==> src/rtl/seg7_dev.sv <==
// Scanned 7-segment driver for a 4-anode common-anode display.
// Text mode decodes hex nibbles with dp/blink; graphic mode passes raw segment bytes.
module seg7_dev (
    input  logic        clk,
    input  logic        rst,
    input  logic        flash,
    input  logic [2:0]  Scan,
    input  logic [31:0] Hexs,
    input  logic [7:0]  point,
    input  logic [7:0]  LES,
    input  logic        SW0,
    output logic [3:0]  AN,
    output logic [7:0]  SEGMENT
);

    logic [3:0] an_d, an_q;
    logic [7:0] seg_d, seg_q;
    logic [3:0] nibble;
    logic [7:0] raw_byte;
    logic       blank;

    // Active-low gfedcba pattern for one hex digit.
    function automatic logic [6:0] hex7(input logic [3:0] n);
        case (n)
            4'h0:    hex7 = 7'h40;
            4'h1:    hex7 = 7'h79;
            4'h2:    hex7 = 7'h24;
            4'h3:    hex7 = 7'h30;
            4'h4:    hex7 = 7'h19;
            4'h5:    hex7 = 7'h12;
            4'h6:    hex7 = 7'h02;
            4'h7:    hex7 = 7'h78;
            4'h8:    hex7 = 7'h00;
            4'h9:    hex7 = 7'h10;
            4'hA:    hex7 = 7'h08;
            4'hB:    hex7 = 7'h03;
            4'hC:    hex7 = 7'h46;
            4'hD:    hex7 = 7'h21;
            4'hE:    hex7 = 7'h06;
            default: hex7 = 7'h0E;
        endcase
    endfunction

    always_comb begin
        // NOTE: every output of this block gets a default first so no latch is inferred.
        an_d     = ~(4'b0001 << Scan[1:0]);
        nibble   = Hexs[{Scan, 2'b00} +: 4];
        raw_byte = Hexs[{Scan[1:0], 3'b000} +: 8];
        blank    = LES[Scan] & flash;
        seg_d    = 8'hFF;
        if (SW0) begin
            if (!blank)
                seg_d = {~point[Scan], hex7(nibble)};
        end else begin
            seg_d = raw_byte;
        end
    end

    always_ff @(posedge clk) begin
        // NOTE: sequential state uses non-blocking assignments; reset is synchronous and wins over all inputs.
        if (rst) begin
            an_q  <= 4'b1111;
            seg_q <= 8'hFF;
        end else begin
            an_q  <= an_d;
            seg_q <= seg_d;
        end
    end

    assign AN      = an_q;
    assign SEGMENT = seg_q;

endmodule

==> config.mk <==
export PLATFORM = asap7
export DESIGN_NAME = seg7_dev
export DESIGN_NICKNAME = d
export VERILOG_FILES = /design/src/rtl/seg7_dev.sv
export SDC_FILE = /design/constraint.sdc
export NUM_CORES = 1
export LEC_CHECK = 0
export ABC_AREA = 1
export BUFFER_PORTS_ARGS = -buffer_cell BUFx2_ASAP7_75t_R
export CELL_PAD_IN_SITES_DETAIL_PLACEMENT = 1
export CELL_PAD_IN_SITES_GLOBAL_PLACEMENT = 2
export CORE_MARGIN = 2
export CORE_UTILIZATION = 34
export CORNER = TC
export CTS_CLUSTER_SIZE = 24
export DETAILED_ROUTE_END_ITERATION = 8
export HOLD_SLACK_MARGIN = 3.0
export PLACE_DENSITY_LB_ADDON = 0.3
export SYNTH_ARGS = -nofsm -noshare
export SYNTH_HDL_FRONTEND = slang
export SYNTH_SLANG_ARGS = --single-unit
==> constraint.sdc <==
# times in ps, capacitances in fF
create_clock -name clk -period 390 [get_ports clk]
set_input_delay 39 -clock clk [delete_from_list [all_inputs] [get_ports clk]]
set_output_delay 39 -clock clk [all_outputs]
set_load 1 [all_outputs]
# ---- Yosys cells after proc, flatten, opt, wreduce, memory -nomap -nowiden
# Memories as Yosys holds them, arrays and structs flattened.
# Cells that the tools add are included.
dict set report totals {
  reg_bits 12
  mem_bits_ro 112
  input_bits 55
  memories 1
}
dict set report classes {
  order_cmp 1
  n_shift 3
  n_mux 6
  bitwise_logic 3
}
# memory depth width rd rd_clocked_by_memory_dff wr line_no
set memory_table {}
lappend memory_table {{(name not given)} 16 7 1 0 0 24} ;# case (n)
# operator count
set ops {}
lappend ops {{32-bit by 6-bit indexed part select with 4-bit output} 1}
lappend ops {{32-bit by 6-bit indexed part select with 8-bit output} 1}
lappend ops {{8-bit 2-to-1 mux} 2}
lappend ops {{1-bit binary-select mux with 3-bit select} 2}
lappend ops {{3-bit by 4-bit less-than comparator with 1-bit output (second input constant)} 1}
lappend ops {{4-bit NOT} 1}
lappend ops {{1-bit by 2-bit left shift with 4-bit output (first input constant)} 1}
lappend ops {{1-bit 2-to-1 mux} 2}
lappend ops {{1-bit AND} 1}
lappend ops {{1-bit NOT} 1}

# ---- Depth between registers and ports, before layout
# Gate-level depths: netlist of the first run.
dict set report logic_depth {
  depth_word 5
  ltp_mapped 12
  depth_no_buf 10
}

# ---- Least setup slack after synthesis of the first run
# Ideal clock, no wire load.
dict set report synth_path {
  path_kind {input port to flip-flop}
  start {input port Scan[0]}
  end {register seg_q[3] (netlist: SEGMENT[3])}
  setup_time_ps 21.5
  arrival_time_ps 232.1
  setup_slack_ps 136.4
  path_stages 11
  n_path_buf 2
  cell_sequence {BUFx12f BUFx12f NAND2x1 AOI21x1 OAI21x1 NAND2x2 OAI21x1 NOR2x1 NOR2x1 AOI21x1 OAI21x1}
}
dict set report synth_via {
  elab_chain_cells 5
  word_cells_on_any_way 8
}
# item line_no
set synth_lines {}
lappend synth_lines {{from (decl)} 7} ;# input logic [2:0] Scan,
lappend synth_lines {{parallel branches: the longest is 4 deep, another holds memory read 16 x 7 bit} --}
lappend synth_lines {{8-bit 2-to-1 mux *} 51} ;# if (SW0) begin
lappend synth_lines {{to (signal assigned)} 66} ;# seg_q <= seg_d;
lappend synth_lines {{to (decl)} 17} ;# logic [7:0] seg_d, seg_q;
# Every way passes the cells marked *. The select of a mux whose other input is x is not followed.
# A chain may end at the register's enable or synchronous reset.

# ---- Final worst setup path of the first run
dict set report layout_path {
  start {input port Scan[0]}
  end {register seg_q[0] (netlist: SEGMENT[0])}
}
# The elaborated chain is that of the path after synthesis.

==> metrics.md, run 1 <==
| Metric | Value |
|---|---|
| TritonCTS Buffers | 3 |
| Largest net degree at the start of global routing | 19 |
| Slew HR | between 60% and 70% |
| YS warnings | 1 |
| Fin. max-slew vios | 0 |
| Crit path kind | in2reg |
| Status | finished, final reports clean |
| Final setup viols | 0 |
| Clk slew on worst S/H paths | 23 ps |
| Actual slew at the worst max-slew pin | approximately 130 ps |
| CTS H-Tree Depth | 1 |
| RSZ-0062 raised after global routing | false |
| GP Congestion | 0.541 |
| Vias per cell | slightly above 6 |
| Clock Tree Buf Depth | 2 |
| Flop pwr share | 27.5% |
| M3 Use GR | a little over 10% |
| Initial Utilization | 35.3% |
| Seq cells post-synth | 12 |
| Global-route wire length before repair | between 1000 and 1500 um |
| Post-Route Setup TNS | 0 ps |
| Commonest non-fill, non-tap cells in the layout | BUFx2 (69), NAND2x1 (35), INVx1 (33) |
| Dpl cells | between 300 and 400 |
| Count of non-filler cells in the finished layout | ~370 |
| P_int | 0.0856 mW |
| Total gr overflow | 0 |
| DRC violations left | 0 |
| CP cell instances | BUFx2 -> BUFx3 -> AND2x2 -> OAI21x1 -> AOI21x1 -> NOR2x2 -> NOR2x2 -> NOR2x1 -> NOR2x1 -> AOI21x1 -> OAI21x1 |
| HPWL Detailed | 613 um |
| Total track usage | under 10% |
| Fill count | around 560 |
| Global routing usage on M4 | under 10% |
| Asr flop ratio synth | 0% |
| Vias | about 2.2k |
| Largest cells by area after synthesis | OAI21x1 (14%), DFFHQNx1 (13%), AOI21x1 (12%), NAND2x1 (11%), NOR2x1 (7.8%) |
| VDD IR max | approximately 0.0013 V |
| Net Sw Frac | about 42% |
| Die height | around 13 um |
| Max_cap viols | 0 |
| Avg WL per Cell | 1.93 um |
| Ys flop type | DFFHQNx1 |
| Syn Nets | between 200 and 300 |
| NetSw | 0.0622 mW |
| Busiest grt layer | M2 |
| Die area | 166 sq um |
| Post-synthesis sequential area ratio | between 10% and 20% |
| Synth top area share | between 10 and 15% |
| CTS tree | built |
| Core area | roughly 76 sq um |
| Largest area contributor in the netlist | OAI21x1 |
| Port Buf Inserts | 66 |
| Crit. End Element | flip-flop |
| Fraction of layout cells with a size suffix above 1 | 32.9% |
| Cell variety after synth | 28 |
| Delay-heaviest family, CP | simple AND/OR/NAND/NOR gates |
| Post-synthesis cell count | 241 |
| Placement Rows | 32 |
| Synthesized area | around 27 sq um |
| Post-CTS Hold Buffers | 0 |
| Commonest non-fill, non-tap cell in the layout | BUFx2 |
| Critical path buffers and inverters | 2 |
| Detailed Route Iter0 Violations | between 60 and 70 |
| Critical path startpoint category | input port |
| Synth-to-Final Area Change | 20.3% |
| Final count of hold timing violations | 0 |
| Power density cells | 4580 nW/um^2 |
| Vias in the first global route | between 2k and 2.5k |
| DP Area | around 32 sq um |
| Final ANT Viol Nets | 0 |
| Slowest CP cell | BUFx3 |
| Post_cts resized | 0 |
| Leak | 22.8 nW |
| Final min period | 304 ps |
| Combinational power share | between 50% and 60% |
| Setup bufs post-CTS | 0 |
| Synth Area per Inst | 0.111 sq um |
| Die width | about 13 um |
| GR Layer Usage M2 | 11.2% |
| CP arrival | around 330 ps |
| Clk pwr share | 16.4% |
| CP max FO | 18 |
| Post-route cell area | ~32 sq um |
| Final net count | between 300 and 400 |
| F_max | around 3.3 GHz |
| Type of the tightest min-delay check | in2reg |
| Routed WL | 704 um |
| Clk sinks | 12 |
| I/O pin cnt | 67 |
| Worst path max stage delay | roughly 57 ps |
| Clock root buffer | BUFx2 |
| Worst endpoint required time | approximately 420 ps |
| Tcrit/Tclk final | about four fifths |
| Antenna Diode Count | 0 |
| Pre-antenna DRT Iters | 4 |
-- metal layers --
metal	up-vias	wire [um]
M7	-	0
M6	0	0
M5	0	57
M4	43	60
M3	103	318
M2	1135	267
M1	924	-
-- synth_stat cells, types with 2 or more instances --
library cell,n
INVx1,33
AO22x1,12
AND2x2,9
AOI211x1,3
BUFx2,5
OA21x2,2
DFFHQNx1,12
BUFx12f,3
NAND2x2,4
AND4x1,2
AOI22x1,5
NOR2x1,24
BUFx3,2
BUFx6f,4
OAI21x1,32
NOR2x2,4
OAI22x1,2
AO21x1,8
NAND3x1,2
NAND2x1,35
AO221x1,4
AOI21x1,28
-- state kept, by name, summed over array words and instances, names as in the netlist --
register  count
SEGMENT       8
AN            4
-- layout make-up --
type | count | area, sq um | area share [%]
clock buffers | 4 | 0.335 | 1.04
inverters | 36 | 1.75 | 5.42
multi-input cells | 178 | 19.6 | 60.7
flip-flops and latches | 12 | 3.50 | 10.8
well taps | 64 | 1.87 | 5.78
repair buffers | 71 | 5.25 | 16.3
-- power groups by stage --
stage / combinational, mW / clock [mW] / sequential [mW]
after global routing: 0.0880 / 0.0257 / 0.0408
after global placement: 0.0833 / 0 / 0.0421
final: 0.0828 / 0.0243 / 0.0407
after CTS: 0.0838 / 0.0247 / 0.0407
after floorplan: 0.0662 / 0 / 0.0420
after detailed placement: 0.0835 / 0 / 0.0421
-- path summary, 6_finish.rpt --
| kind | end | depth (start not counted) | startpoint | slack (ps) |
|---|---|---|---|---|
| max | SEGMENT[0] | 11 | Scan[0] | 86 |
| min | SEGMENT[6] | 3 | SW0 | 24 |
-- per-stage QoR --
| step | util, % | power [mW] | setup WS, ps | hold slack (ps) |
|---|---|---|---|---|
| 2_1_floorplan | - | 0.108 | 136 | 63.3 |
| 3_3_place_gp | 42.0 | 0.125 | 50.2 | 71.8 |
| 3_5_place_dp | 42.0 | 0.126 | 45.5 | 71.7 |
| 4_1_cts | 42.5 | 0.149 | 86.6 | 23.8 |
| 5_1_grt | 42.5 | 0.154 | 72.1 | 25.0 |
| 6_report | 42.5 | 0.148 | 85.6 | 23.6 |
-- tightest hold or removal path: stages --
cell and delay (ps):
BUFx2 23, OAI21x1 10, NAND2x1 8
-- cells by family (layout without fill, tap and decap cells) --
kind of cell	after synthesis	count (layout)	synth area share, %
compound gates	96	96	43.2
buf+inv	51	111	14.0
flops	12	12	13.0
simple gates	82	82	29.8
Power figures use the tool's default switching activity.
==> run 2, diff against run 1 <==
--- a/config.mk
+++ b/config.mk
@@ -10,7 +10,7 @@
 export CELL_PAD_IN_SITES_DETAIL_PLACEMENT = 1
 export CELL_PAD_IN_SITES_GLOBAL_PLACEMENT = 2
 export CORE_MARGIN = 2
-export CORE_UTILIZATION = 34
+export CORE_UTILIZATION = 31
 export CORNER = TC
 export CTS_CLUSTER_SIZE = 24
 export DETAILED_ROUTE_END_ITERATION = 8
==> constraint.sdc (replaced) <==
# times in ps, capacitances in fF
create_clock -name clk -period 300 [get_ports clk]
set_input_delay 30 -clock clk [delete_from_list [all_inputs] [get_ports clk]]
set_output_delay 30 -clock clk [all_outputs]
set_load 1 [all_outputs]
==> metrics.md, run 2 (same netlist as run 1, synthesis figures left out) <==
| Metric | Value |
|---|---|
| Global-route wire length before repair | roughly 1200 um |
| Power density cells | between 5000 and 6000 nW/um^2 |
| Vias in the first global route | around 2.3k |
| Crit. End Element | flip-flop |
| HPWL Detailed | 652 um |
| Initial Utilization | about 33% |
| Post-CTS Hold Buffers | 0 |
| Crit path from | Scan[0] |
| Tcrit/Tclk final | between 80% and 90% |
| DRC violations left | 0 |
| Final count of hold timing violations | 0 |
| Hold depth | 3 |
| Die width | 13.3 um |
| Die area | 177 sq um |
| Largest net degree at the start of global routing | 17 |
| CP arrival | roughly 270 ps |
| CTS tree | built |
| Clk slew on worst S/H paths | between 20 and 25 ps |
| Detailed Route Iter0 Violations | 32 |
| Pre-antenna DRT Iters | 3 |
| Setup bufs post-CTS | 0 |
| TritonCTS Buffers | 3 |
| Antenna Diode Count | 0 |
| Worst Hold Slack | roughly 14 ps |
| CTS H-Tree Depth | 1 |
| Fin util | about two fifths |
| Synth-to-Final Area Change | 22.6% |
| Post-route cell area | 32.9 sq um |
| Vias | about 2.3k |
| Slew HR | 60.0% |
| GP Congestion | 0.531 |
| Max_cap viols | 0 |
| Port Buf Inserts | 66 |
| Status | finished, final reports clean |
| Type of the tightest min-delay check | in2reg |
| Fraction of layout cells with a size suffix above 1 | between 30% and 40% |
| Total track usage | 5.08% |
| Vias per cell | 6.04 |
| Final setup viols | 0 |
| Final min period | around 240 ps |
| Final ANT Viol Nets | 0 |
| Final net count | 363 |
| DP Area | around 33 sq um |
| Fill count | about 600 |
| Crit path kind | in2reg |
| Commonest non-fill, non-tap cells in the layout | BUFx2 (69), NAND2x1 (35), INVx1 (33) |
| Die height | ~13 um |
| Total gr overflow | 0 |
| VDD IR max | 0.00159 V |
| Clk sinks | 12 |
| Total chip power | 0.195 mW |
| Core area | slightly above 80 sq um |
| Post-Route Setup TNS | 0 ps |
| Clock Tree Buf Depth | 2 |
| Leak | 23.6 nW |
| Largest register FFs | 8 |
| Clock root buffer | BUFx2 |
| Min-delay src | SW0 |
| Worst endpoint required time | roughly 330 ps |
| Critical path startpoint category | input port |
| I/O pin cnt | 67 |
| Post_cts resized | 0 |
| CP max FO | 14 |
| F_max | 4.13 GHz |
| Actual slew at the worst max-slew pin | 128 ps |
| Avg WL per Cell | slightly below 2 um |
| Placement Rows | 33 |
| Fin. max-slew vios | 0 |
| Commonest non-fill, non-tap cell in the layout | BUFx2 |
| Routed WL | 741 um |
| RSZ-0062 raised after global routing | false |
run 2: cell count changes in the layout (fill, tap and decap cells not counted), sizes merged:
cell,before,now
BUF,75,81
run 2: report_power, final:
part / switching [mW] / internal (mW)
Clock: 0.0155 / 0.0163
Sequential: 0.00104 / 0.0519
Combinational: 0.0652 / 0.0447
run 2: worst paths after layout:
kind,end,slack [ps]
min,SEGMENT[6],14
max,SEGMENT[3],58
run 2: area by class of cell:
class / count / area (sq um) / share of cell area (%)
multi-input cells: 178 / 19.6 / 59.5
repair buffers: 77 / 5.83 / 17.7
flip-flops and latches: 12 / 3.50 / 10.6
well taps: 66 / 1.92 / 5.84
inverters: 36 / 1.75 / 5.31
clock buffers: 4 / 0.335 / 1.02
run 2: through the flow:
stage	worst slack [ps]	std cells
floorplan	55.4	241
global placement	17.4	369
detailed placement	14.3	369
CTS	58.5	373
global route	49.5	373
finish	57.7	373
run 2: worst max-delay path: stages:
cell and delay (ps):
BUFx2 21, BUFx3 28, INVx8 17, AND2x2 24, OAI21x1 10, AOI21x1 20
NOR2x2 29, OAI21x1 23, NOR2x1 21, NOR2x1 14, AOI21x1 11, OAI21x1 13
run 2: layer usage:
metal	GRT usage, %	wire [um]
M2	10.3	283
M6	0	0
M5	2.90	65
M3	9.75	338
M4	1.93	53
M7	0	0
==> run 3, diff against run 2 <==
--- a/config.mk
+++ b/config.mk
@@ -10,7 +10,7 @@
 export CELL_PAD_IN_SITES_DETAIL_PLACEMENT = 1
 export CELL_PAD_IN_SITES_GLOBAL_PLACEMENT = 2
 export CORE_MARGIN = 2
-export CORE_UTILIZATION = 31
+export CORE_UTILIZATION = 28
 export CORNER = TC
 export CTS_CLUSTER_SIZE = 24
 export DETAILED_ROUTE_END_ITERATION = 8
==> constraint.sdc (replaced) <==
# times in ps, capacitances in fF
create_clock -name clk -period 214 [get_ports clk]
set_input_delay 21.4 -clock clk [delete_from_list [all_inputs] [get_ports clk]]
set_output_delay 21.4 -clock clk [all_outputs]
set_load 1 [all_outputs]
==> metrics.md, run 3 (same netlist as run 1, synthesis figures left out) <==
| Metric | Value |
|---|---|
| Routed WL | around 780 um |
| Port Buf Inserts | 66 |
| Crit. End Element | flip-flop |
| DRC violations left | 0 |
| Count of non-filler cells in the finished layout | slightly above 400 |
| Placement Rows | 35 |
| CTS tree | built |
| Vias per cell | 5.74 |
| Status | finished, final reports clean |
| Commonest non-fill, non-tap cells in the layout | BUFx2 (68), INVx1 (33), BUFx3 (33) |
| F_max | 4.93 GHz |
| Fraction of layout cells with a size suffix above 1 | between 40% and 50% |
| Final ANT Viol Nets | 0 |
| Pre-antenna DRT Iters | 3 |
| Avg WL per Cell | 1.91 um |
| Clock root buffer | BUFx2 |
| CP max FO | 6 |
| DP Area | between 30 and 40 sq um |
| Largest net degree at the start of global routing | 15 |
| M4 WL | between 50 and 60 um |
| Stages on worst setup path | 10 |
| Max_cap viols | 0 |
| Global-route wire length before repair | roughly 1300 um |
| DR WL M3 | about 370 um |
| Clk sinks | 12 |
| Worst path max stage delay | around 31 ps |
| Vias in the first global route | ~2.4k |
| Post-Route Setup TNS | 0 ps |
| Initial Utilization | just under 30% |
| Dpl cells | approximately 400 |
| Vias | around 2.3k |
| Commonest non-fill, non-tap cell in the layout | BUFx2 |
| Crit path kind | in2reg |
| Antenna Diode Count | 0 |
| Die width | approximately 14 um |
| CP cell instances | BUFx2 -> BUFx3 -> AOI21x1 -> OAI21x1 -> NAND2x2 -> BUFx3 -> AOI21x1 -> OAI21x1 -> AOI21x1 -> OAI21x1 |
| Critical path startpoint category | input port |
| I/O pin cnt | between 60 and 70 |
| RSZ-0062 raised after global routing | false |
| Synth-to-Final Area Change | 35.7% |
| Final count of hold timing violations | 0 |
| Total gr overflow | 0 |
| Fin. max-slew vios | 0 |
| Die area | ~190 sq um |
| Tcrit/Tclk final | ~95% |
| Clk slew on worst S/H paths | between 20 and 25 ps |
| VDD IR max | approximately 0.0028 V |
| CP arrival | approximately 230 ps |
| Final setup viols | 0 |
| Detailed Route Iter0 Violations | 14 |
| Final min period | between 200 and 250 ps |
| Actual slew at the worst max-slew pin | roughly 85 ps |
| CTS H-Tree Depth | 1 |
| Largest register FFs | 8 |
| Hold endpoint | SEGMENT[5] |
| Min-delay src | rst |
| Routed length on M2 | about 310 um |
| GP Congestion | about 0.56 |
| Final net count | 394 |
| Worst endpoint required time | around 240 ps |
| TritonCTS Buffers | 3 |
| Slowest CP cell | BUFx3 |
| HPWL Detailed | 685 um |
| Hold depth | 3 |
| Critical path buffers and inverters | 3 |
| Power density cells | just under 8000 nW/um^2 |
| Die height | between 10 and 15 um |
| Total track usage | under 10% |
| Post-route cell area | 36.5 sq um |
| Clock Tree Buf Depth | 2 |
| Slew HR | ~73% |
| Type of the tightest min-delay check | in2reg |
| Crit path from | Scan[1] |
| Delay-heaviest family, CP | compound AO/OA/AOI/OAI gates |
| Leak | 28.0 nW |
| Total chip power | between 0.2 and 0.3 mW |
| Core area | ~92 sq um |
==> run 3: cell types whose count changed in the layout (fill, tap and decap cells not counted), sizes merged <==
cell / previous run / this run
NOR2: 28 / 29
BUF: 81 / 110
==> run 3: per-layer routing <==
metal | track usage (%) | part of all wire (%)
M2 | 10.8 | 40
M3 | 9.78 | 47
M4 | 1.74 | 7.1
M5 | 1.87 | 6.0
M6 | 0 | 0
M7 | 0 | 0
==> run 3: worst max-delay path by stage <==
stage / end / slack (ps)
after floorplan: SEGMENT[3] / -18
after global placement: SEGMENT[6] / -55
after detailed placement: SEGMENT[0] / -56
after CTS: SEGMENT[3] / 0.7
after global routing: SEGMENT[3] / 4
final: SEGMENT[3] / 11
==> run 3: power by group <==
part           switching [mW]  total, mW  leakage [nW]  internal, mW
clock network          0.0193     0.0338         0.205        0.0145
registers             0.00147     0.0743          2.68        0.0729
logic                  0.0969      0.177          25.1        0.0799
total                   0.118      0.285          28.0         0.167
==> run 3: per-stage QoR <==
step | hold WS, ps | worst slack (ps) | util, %
after floorplan | 45.7 | -17.5 | -
after global placement | 58.4 | -55.0 | 38.6
after detailed placement | 59.1 | -55.8 | 38.6
after CTS | 12.8 | 0.686 | 39.4
after global routing | 13.7 | 3.92 | 39.7
final | 13.5 | 11.1 | 39.7
==> run 3: repair_timing <==
action	in CTS	in global routing
gates cloned	2	0
resized for setup	7	2
hold buffers	0	0
setup endpoints to repair	6	5
setup buffers	1	2
pin swaps	2	2
==> run 3: layout make-up <==
cell class / instances / area [sq um]
flip-flops and latches: 12 / 3.50
multi-input cells: 179 / 19.9
clock buffers: 3 / 0.219
fillers: 655 / 55.4
inverters: 36 / 1.75
repair buffers: 107 / 9.03
well taps: 70 / 2.04
